`config.mk`:
```
export PLATFORM = ihp-sg13g2
export DESIGN_NAME = uart_rx_axis
export DESIGN_NICKNAME = d
export VERILOG_FILES = /design/src/rtl/uart_rx_axis.sv
export SDC_FILE = /design/constraint.sdc
export NUM_CORES = 1
export LEC_CHECK = 0
export CAP_MARGIN = 20
export CORE_MARGIN = 20
export CORE_UTILIZATION = 55
export CTS_CLUSTER_DIAMETER = 30
export CTS_CLUSTER_SIZE = 6
export DETAILED_ROUTE_END_ITERATION = 12
export DONT_BUFFER_PORTS = 1
export GPL_TIMING_DRIVEN = 0
export PLACE_DENSITY = 0.72
export SLEW_MARGIN = 15
export SYNTH_ARGS = -nofsm -noshare
export SYNTH_HDL_FRONTEND = slang
export SYNTH_SLANG_ARGS = --single-unit
```
`constraint.sdc`:
```
create_clock -name clk -period 2.45 [get_ports clk]
set_input_delay 0.49 -clock clk [delete_from_list [all_inputs] [get_ports clk]]
set_output_delay 0.49 -clock clk [all_outputs]
set_load 0.005 [all_outputs]
```
`src/rtl/uart_rx_axis.sv`:
```
// uart_rx_axis: oversampled UART receiver with majority vote, error/break detection
// and a one-entry AXI-Stream holding register.
module uart_rx_axis #(
  parameter int    DATA_BITS = 8,
  parameter string PARITY    = "even",
  parameter int    STOP_BITS = 1,
  parameter int    DIV_W     = 16
) (
  input  logic                 clk,
  input  logic                 rst,
  input  logic                 rx,
  input  logic [DIV_W-1:0]     baud_div,
  output logic [DATA_BITS-1:0] m_axis_tdata,
  output logic                 m_axis_tvalid,
  input  logic                 m_axis_tready,
  output logic [1:0]           m_axis_tuser,
  output logic                 parity_error,
  output logic                 framing_error,
  output logic                 overrun,
  output logic                 break_det
);
  localparam bit   HAS_PAR = PARITY != "none";
  localparam logic ODD     = PARITY == "odd";
  typedef enum logic [2:0] {S_IDLE, S_START, S_DATA, S_PAR, S_STOP, S_BRK} state_t;
  state_t               state_q, state_d;
  logic                 rx_m_q, rx_s_q;
  logic [DIV_W-1:0]     div_q, div_d, cnt_q, cnt_d, mid;
  logic [3:0]           bit_q, bit_d;
  logic [1:0]           samp_q, samp_d;
  logic [DATA_BITS-1:0] data_q, data_d, tdata_q, tdata_d;
  logic                 pz_q, pz_d, perr_q, perr_d, ferr_q, ferr_d;
  logic [1:0]           tuser_q, tuser_d;
  logic                 tvalid_q, tvalid_d, pe_q, pe_d, fe_q, fe_d, ov_q, ov_d, brk_q, brk_d;
  logic                 last, at_m1, at_m, at_p1, maj, brk_hit, ferr_n;
  assign mid     = div_q >> 1;
  assign last    = cnt_q == div_q - DIV_W'(1);
  assign at_m1   = cnt_q == mid - DIV_W'(1);
  assign at_m    = cnt_q == mid;
  assign at_p1   = cnt_q == mid + DIV_W'(1);
  assign maj     = (samp_q[0] & samp_q[1]) | (samp_q[0] & rx_s_q) | (samp_q[1] & rx_s_q);
  // break needs an all-zero character, zero parity bit and a zero first stop bit
  assign brk_hit = bit_q == 4'd0 && data_q == '0 && (!HAS_PAR || pz_q) && !maj;
  assign ferr_n  = ferr_q | !maj;
  always_comb begin
    state_d  = state_q;
    div_d    = div_q;
    cnt_d    = last ? '0 : cnt_q + DIV_W'(1);
    bit_d    = bit_q;
    samp_d   = samp_q;
    data_d   = data_q;
    pz_d     = pz_q;
    perr_d   = perr_q;
    ferr_d   = ferr_q;
    tdata_d  = tdata_q;
    tuser_d  = tuser_q;
    tvalid_d = tvalid_q && !m_axis_tready;
    pe_d     = 1'b0;
    fe_d     = 1'b0;
    ov_d     = 1'b0;
    brk_d    = 1'b0;
    if (at_m1) samp_d[0] = rx_s_q;
    if (at_m) samp_d[1] = rx_s_q;
    case (state_q)
      S_IDLE: begin
        cnt_d = '0;
        if (!rx_s_q) begin
          state_d = S_START;
          div_d   = baud_div < DIV_W'(8) ? DIV_W'(8) : baud_div;
          perr_d  = 1'b0;
          ferr_d  = 1'b0;
        end
      end
      S_START: begin
        if (at_p1 && maj) state_d = S_IDLE;
        else if (last) begin
          state_d = S_DATA;
          bit_d   = 4'd0;
        end
      end
      S_DATA: begin
        if (at_p1) data_d = {maj, data_q[DATA_BITS-1:1]};
        if (last) begin
          bit_d = bit_q + 4'd1;
          if (bit_q == 4'(DATA_BITS - 1)) begin
            state_d = HAS_PAR ? S_PAR : S_STOP;
            bit_d   = 4'd0;
          end
        end
      end
      S_PAR: begin
        if (at_p1) begin
          perr_d = ^data_q ^ maj ^ ODD;
          pz_d   = !maj;
        end
        if (last) state_d = S_STOP;
      end
      S_STOP: begin
        if (at_p1) begin
          if (brk_hit) begin
            brk_d   = 1'b1;
            state_d = S_BRK;
          end else begin
            ferr_d = ferr_n;
            // completes half a bit early to tolerate clock mismatch
            if (bit_q == 4'(STOP_BITS - 1)) begin
              state_d = S_IDLE;
              pe_d    = perr_q;
              fe_d    = ferr_n;
              if (!tvalid_q || m_axis_tready) begin
                tvalid_d = 1'b1;
                tdata_d  = data_q;
                tuser_d  = {ferr_n, perr_q};
              end else ov_d = 1'b1;
            end
          end
        end else if (last) bit_d = bit_q + 4'd1;
      end
      S_BRK: if (rx_s_q) state_d = S_IDLE;
      default: state_d = S_IDLE;
    endcase
  end
  always_ff @(posedge clk or posedge rst) begin
    if (rst) begin
      state_q  <= S_IDLE;
      rx_m_q   <= 1'b1;
      rx_s_q   <= 1'b1;
      div_q    <= DIV_W'(8);
      cnt_q    <= '0;
      bit_q    <= '0;
      samp_q   <= '1;
      data_q   <= '0;
      pz_q     <= 1'b0;
      perr_q   <= 1'b0;
      ferr_q   <= 1'b0;
      tdata_q  <= '0;
      tuser_q  <= '0;
      tvalid_q <= 1'b0;
      pe_q     <= 1'b0;
      fe_q     <= 1'b0;
      ov_q     <= 1'b0;
      brk_q    <= 1'b0;
    end else begin
      state_q  <= state_d;
      rx_m_q   <= rx;
      rx_s_q   <= rx_m_q;
      div_q    <= div_d;
      cnt_q    <= cnt_d;
      bit_q    <= bit_d;
      samp_q   <= samp_d;
      data_q   <= data_d;
      pz_q     <= pz_d;
      perr_q   <= perr_d;
      ferr_q   <= ferr_d;
      tdata_q  <= tdata_d;
      tuser_q  <= tuser_d;
      tvalid_q <= tvalid_d;
      pe_q     <= pe_d;
      fe_q     <= fe_d;
      ov_q     <= ov_d;
      brk_q    <= brk_d;
    end
  end
  assign m_axis_tdata  = tdata_q;
  assign m_axis_tvalid = tvalid_q;
  assign m_axis_tuser  = tuser_q;
  assign parity_error  = pe_q;
  assign framing_error = fe_q;
  assign overrun       = ov_q;
  assign break_det     = brk_q;
endmodule

```
==> out/results.ini, run 1 <==
[grt]
grt_max_degree=17
grt_overflow=0
grt_antenna_before_repair=0
grt_pass1_vias=4087
track_usage_pct=8.71
grt_pass1_wl_um=26800

[pwr]
p_per_area_nw_per_um2=345
total_power_mw=3.26
p_leak_nw=401
ir_worst_vdd_mv=13.6

[final_layout]
final_cells=627
num_antenna_cells=0
area_growth_pct=9.33
nets=638
fill_cells=788
drive_above_1_share_pct=10.2

[min_path]
hp-class=reg2reg
worstHoldStart=rx_m_q

[clocking]
cts_tree=done
clock-root-buffer=buf_4
numClockSinks=69
htreeDepth=4
cts-buffers-inserted=17
clock_latency_ns=0.34
max-clock-path-buffers=2
clkTransAtPathRegs_ns=0.03
ctsHoldBuffers=0

[floorplan]
dieArea_sq_um=27400
core_area_sq_um=15100
start_util_pct=57.3
io_pins=35
die_h_um=165
dieWidth_um=165
tapCellCount=0
rows=32

[setup_path]
slowest_delay_ns=0.34
path_delay_family=simple AND/OR/NAND/NOR gates
r2r_start=div_q[7]
critPathMaxFanout=8
crit_buf_inv=6
cp.required_ns=2.66
start_kind=flop
path_cells=buf_4, buf_1, or4_1, nor4_1, a221oi_1, nor3_1, or4_1, buf_2, nand2b_1, buf_2, buf_2, buf_2, nor2_1
cpMostUsedCell=buf_2
critPathSlowestCell=nor4_1
critical_path_arrival_ns=2.50
crit_start=div_q[7]
crit_type=reg2reg
r2r_setup_slack_ns=0.16
cp-end-kind=flop

[sta]
rsz0062_at_grt=no
tns_ns=0
worst_slack_ns=0.156
hold_ws_ns=0.192
maxSlewViolCount=0
hold_viol=0
finalCriticalPeriod_ns=2.29
worstMarginPinSlew_ns=0.381
slew_headroom_pct=84.8
fmaxAchievable_ghz=0.436
finClkSkew_ns=0.00550
fin_crit_sh_pct=93.6
drv_fanout=1
setup_viol=0

[detailed_routing]
metal3_length_um=7700
drtAntennaViolNets=0
avgRoutedWirePerCell_um=26.8
dr.pass1.iters=5
drt_iter0_markers=194
wl_metal4_um=647
drt-total-wl_um=16800
metal2_length_um=8490
drc=0
vias=4125
routed_via_density=6.58

[synth]
synth_fp_nets=578
ys_warn_count=1
syn_inst=558
synth.avg_cell_area_sq_um=15.5
yosysSeqAreaShare_pct=39.1
synth_xor_area_share_pct=9.39
synthSimpleGateAreaFrac_pct=25.7
synth_comb_area_leader=simple AND/OR/NAND/NOR gates
synth_compound_area_share_pct=8.30
mappedNetlistArea_sq_um=8650
synth_mux_area_share_pct=9.06
synth_cell_type_count=35
ys_seq_elements=69

[outcome]
violations=fanout limit
status=finished, violations left

[place]
portBuffers=0
post-place-ws_ns=-0.0763
routabilityCongestion=0.490
hpwl_um=13200
placed_cells=592

[flow_run]
cap_violations=0

## power breakdown
group | internal [mW] | switching, mW
clock | 0.505 | 0.331
sequential | 1.63 | 0.0302
combinational | 0.327 | 0.437
total | 2.46 | 0.799
## synth_stat cells (all sizes together)
cell     n  area share, %
nor2b   12            1.3
nand4   17            2.1
inv     29            1.8
a22oi   10            1.3
nor3    19            2.2
and4     5           0.84
nand3b  10            1.5
xnor2   40            6.7
and3     2           0.29
mux4     2           0.88
buf     48            6.7
nand2   44            3.7
nand2b  17            1.8
a221oi   6            1.0
and2     8           0.84
a21o     4           0.59
nor4    17            2.1
or4      9            1.5
or2      6           0.65
nand3   16            1.7
mux2    39            8.2
a21oi   23            2.4
nor2    61            5.1
xor2    16            2.7
o21ai   29            3.0
dfrbpq  69             39
## cells in the final DEF, fill, tap and decap left out, types with 6 or more instances in the layout
cell type and instances:
a22oi_1 10, nand4_1 17, nor2_1 61, buf_4 13, or4_1 9, nand2_1 44
nand2b_1 15, nor4_1 14, xnor2_1 40, nand3_1 16, a21oi_1 23, buf_1 52
nand3b_1 10, buf_8 19, nor3_1 17, dfrbpq_1 69, buf_2 20, inv_1 39
xor2_1 16, and2_1 8, a221oi_1 6, o21ai_1 29, nor2b_1 11, mux2_1 39
## per-layer routing
layer	part of all wire, %	track usage [%]	vias up
Metal3	46	14.1	131
Metal2	50	21.5	1893
Metal5	0	0	-
Metal4	3.8	0.0673	0
Metal1	-	-	2101
## final timing paths
kind                              end  cells past startpoint
max                         cnt_q[12]                     13
min                            rx_s_q                      0
max reg2reg                 cnt_q[12]                     13
min reg2reg                    rx_s_q                      0
max in group asynchronous   cnt_q[14]                      4
min in group asynchronous  state_q[2]                      2
## cells by family (layout without fill, tap and decap cells)
kind of cell / Yosys count / after routing
XOR/XNOR: 56 / 56
multiplexers: 41 / 41
AO/OA/AOI/OAI: 72 / 72
buffers and inverters: 77 / 146
flip-flops: 69 / 69
AND/OR/NAND/NOR: 243 / 243
## registers in the layout, indices dropped and copies added (netlist names)
register	flops
cnt_q	16
data_q	8
framing_error	1
m_axis_tuser	2
perr_q	1
state_q	3
m_axis_tdata	8
rx_s_q	1
bit_q	4
overrun	1
m_axis_tvalid	1
ferr_q	1
samp_q	2
pz_q	1
div_q	16
rx_m_q	1
break_det	1
parity_error	1
## per-stage QoR
step                      instance area [sq um]  util, %
final                                      9460     62.7
after global routing                       9460     62.7
after CTS                                  9370     62.1
after detailed placement                   8900     59.0
after global placement                     8650     57.3
after floorplan                            8650        -
## cell type report
| cell class | count | area [sq um] | area share (%) |
|---|---|---|---|
| Clock inverter | 11 | 59.9 | 0.633 |
| Inverter | 29 | 160 | 1.69 |
| Clock buffer | 17 | 392 | 4.14 |
| Sequential cell | 69 | 3380 | 35.7 |
| Timing Repair Buffer | 41 | 318 | 3.36 |
| Multi-Input combinational cell | 412 | 4570 | 48.4 |
| Buffer | 48 | 577 | 6.10 |
## what timing repair did
item                       CTS  global route
pin swaps                    0             6
setup endpoints to repair   16            16
setup buffers                1             6
gates resized for setup      3             9
(Power assumes the default switching activity.)
==> run 2, diff against run 1 <==
==> constraint.sdc (replaced) <==
create_clock -name clk -period 2.45 [get_ports clk]
set_input_delay 0.1225 -clock clk [delete_from_list [all_inputs] [get_ports clk]]
set_output_delay 0.1225 -clock clk [all_outputs]
set_load 0.005 [all_outputs]
==> run 2 against run 1 <==
- the run still ends with fanout limit unresolved
- non-clock buffer count increased by 18
- total power up 0.61%
- design area is 3.1% higher
- die area is the same
- via count rose by 1.8%
- register-to-register slack is essentially flat
- critical path depth grew 1
- first-iteration DRC count grew 9.3%
==> out/results.ini, run 2 (synthesized netlist as in run 1, its figures left out) <==
[floorplan]
tapCellCount=0
io_pins=35
dieWidth_um=165
rows=32
die_h_um=165
core_area_sq_um=15100
dieArea_sq_um=27400
start_util_pct=57.3

[setup_path]
path_delay_family=simple AND/OR/NAND/NOR gates
critPathMaxFanout=8
r2r_start=div_q[7]
crit_type=reg2reg
slowest_delay_ns=0.29
cp-endpoint=cnt_q[12]
worstSetupPathDepth=14
cp-end-kind=flop
r2r_setup_slack_ns=0.16
cp.required_ns=2.66
critPathSlowestCell=or4_1
crit_buf_inv=6
crit_start=div_q[7]
reg2reg_depth=14
path_cells=buf_4, buf_1, or4_1, nor4_2, and4_1, a221oi_1, nand3b_1, or4_1, buf_2, nand2b_1, buf_2, buf_2, buf_2, nor2_1
cpMostUsedCell=buf_2
r2r_end=cnt_q[12]
start_kind=flop
critical_path_arrival_ns=2.51

[detailed_routing]
routed_via_density=6.51
vias=4198
avgRoutedWirePerCell_um=26.6
drc=0
dr.pass1.iters=4
drt_iter0_markers=212
drtAntennaViolNets=0
drt-total-wl_um=17200

[final_layout]
num_antenna_cells=0
stdcell_area_sq_um=9760
final_common_cell=dfrbpq_1
final_cell_mix=dfrbpq_1 (69), nor2_1 (61), buf_1 (51)
area_growth_pct=12.7
drive_above_1_share_pct=10.1
fill_cells=762
nets=656
largestRegisters=cnt_q x16, div_q x16

[clocking]
max-clock-path-buffers=2
clkTransAtPathRegs_ns=0.03
numClockSinks=69
cts_tree=done
clock_latency_ns=0.33
cts-buffers-inserted=17
clock-root-buffer=buf_4
htreeDepth=4

[grt]
grt_max_degree=17
track_usage_pct=8.90
grt_overflow=0
grt_antenna_before_repair=0
grt_pass1_vias=4190
grt_pass1_wl_um=27500

[sta]
fmaxAchievable_ghz=0.436
fin_crit_sh_pct=93.5
worstMarginPinSlew_ns=0.369
tns_ns=0
finClkSkew_ns=0.00641
slew_headroom_pct=85.3
drv_fanout=1
maxSlewViolCount=0
hold_viol=0
finalCriticalPeriod_ns=2.29
worst_slack_ns=0.158
rsz0062_at_grt=no
setup_viol=0

[place]
routabilityCongestion=0.490
dpl_cell_area_sq_um=8900
post-place-ws_ns=-0.0763
hpwl_um=13200
portBuffers=0

[outcome]
violations=fanout limit
status=finished, violations left

[pwr]
comb_power_share_pct=23.9
p_int_mw=2.48
netSwitchingFraction_pct=24.5
p_per_area_nw_per_um2=337
p_switching_uw=803
p_leak_nw=390
ir_worst_vdd_mv=7.39
power_frac_seq_pct=50.6
pwr-share-clk_pct=25.5

[flow_run]
cap_violations=0

[min_path]
hp-class=in2async

-- run 2: metrics by stage --
step	util (%)	instances	power, mW	hold WS (ns)
floorplan	-	558	2.23	0.173
global route	64.6	645	3.42	0.113
CTS	64.0	639	3.27	0.114
finish	64.6	645	3.28	0.111
global placement	57.3	558	2.35	0.174
detailed placement	59.0	592	2.40	0.176
-- run 2: worst min path at each step --
stage	start	end	slack, ns	cells after the start
floorplan	rx	rx_m_q	0.17	1
global placement	rx	rx_m_q	0.17	1
detailed placement	rx	rx_m_q	0.18	1
CTS	rst	state_q[2]	0.11	2
global route	rst	state_q[2]	0.11	2
finish	rst	state_q[2]	0.11	2
-- run 2: power groups by stage --
stage	registers [mW]	logic (mW)	clock network, mW
2_1_floorplan	1.67	0.563	0
3_3_place_gp	1.68	0.668	0
3_5_place_dp	1.68	0.723	0
4_1_cts	1.66	0.749	0.858
5_1_grt	1.67	0.844	0.908
6_report	1.66	0.784	0.838
-- run 2: routing by layer --
layer	share of wire, %	global-route usage [%]	vias up	wire (um)
Metal1	-	-	2135	-
Metal4	5.6	0.101	0	959
Metal3	45	14.3	165	7800
Metal5	0	0	-	0
Metal2	49	22.1	1898	8420
-- run 2: worst register-to-register path, stage by stage, from the launching register on --
cell and delay [ns]:
dfrbpq_1 0.21, buf_4 0.10, buf_1 0.15, or4_1 0.29, nor4_2 0.21, and4_1 0.21
a221oi_1 0.04, nand3b_1 0.13, or4_1 0.21, buf_2 0.11, nand2b_1 0.05, buf_2 0.13
buf_2 0.13, buf_2 0.15, nor2_1 0.06
-- run 2: timing repair --
action	CTS	global route
hold buffers	18	0
pin swaps	0	6
resized for setup	3	10
setup buffers	1	6
endpoints found under the hold margin	19	0
endpoints found under the setup margin	16	16
-- run 2: layout make-up --
cell class	count	area [sq um]	share of cell area [%]
buffer	48	577	5.91
clock buffer	17	392	4.02
clock inverter	11	59.9	0.614
inverter	29	160	1.64
multi-input combinational	412	4570	46.9
sequential	69	3380	34.6
timing repair buffer	59	613	6.29
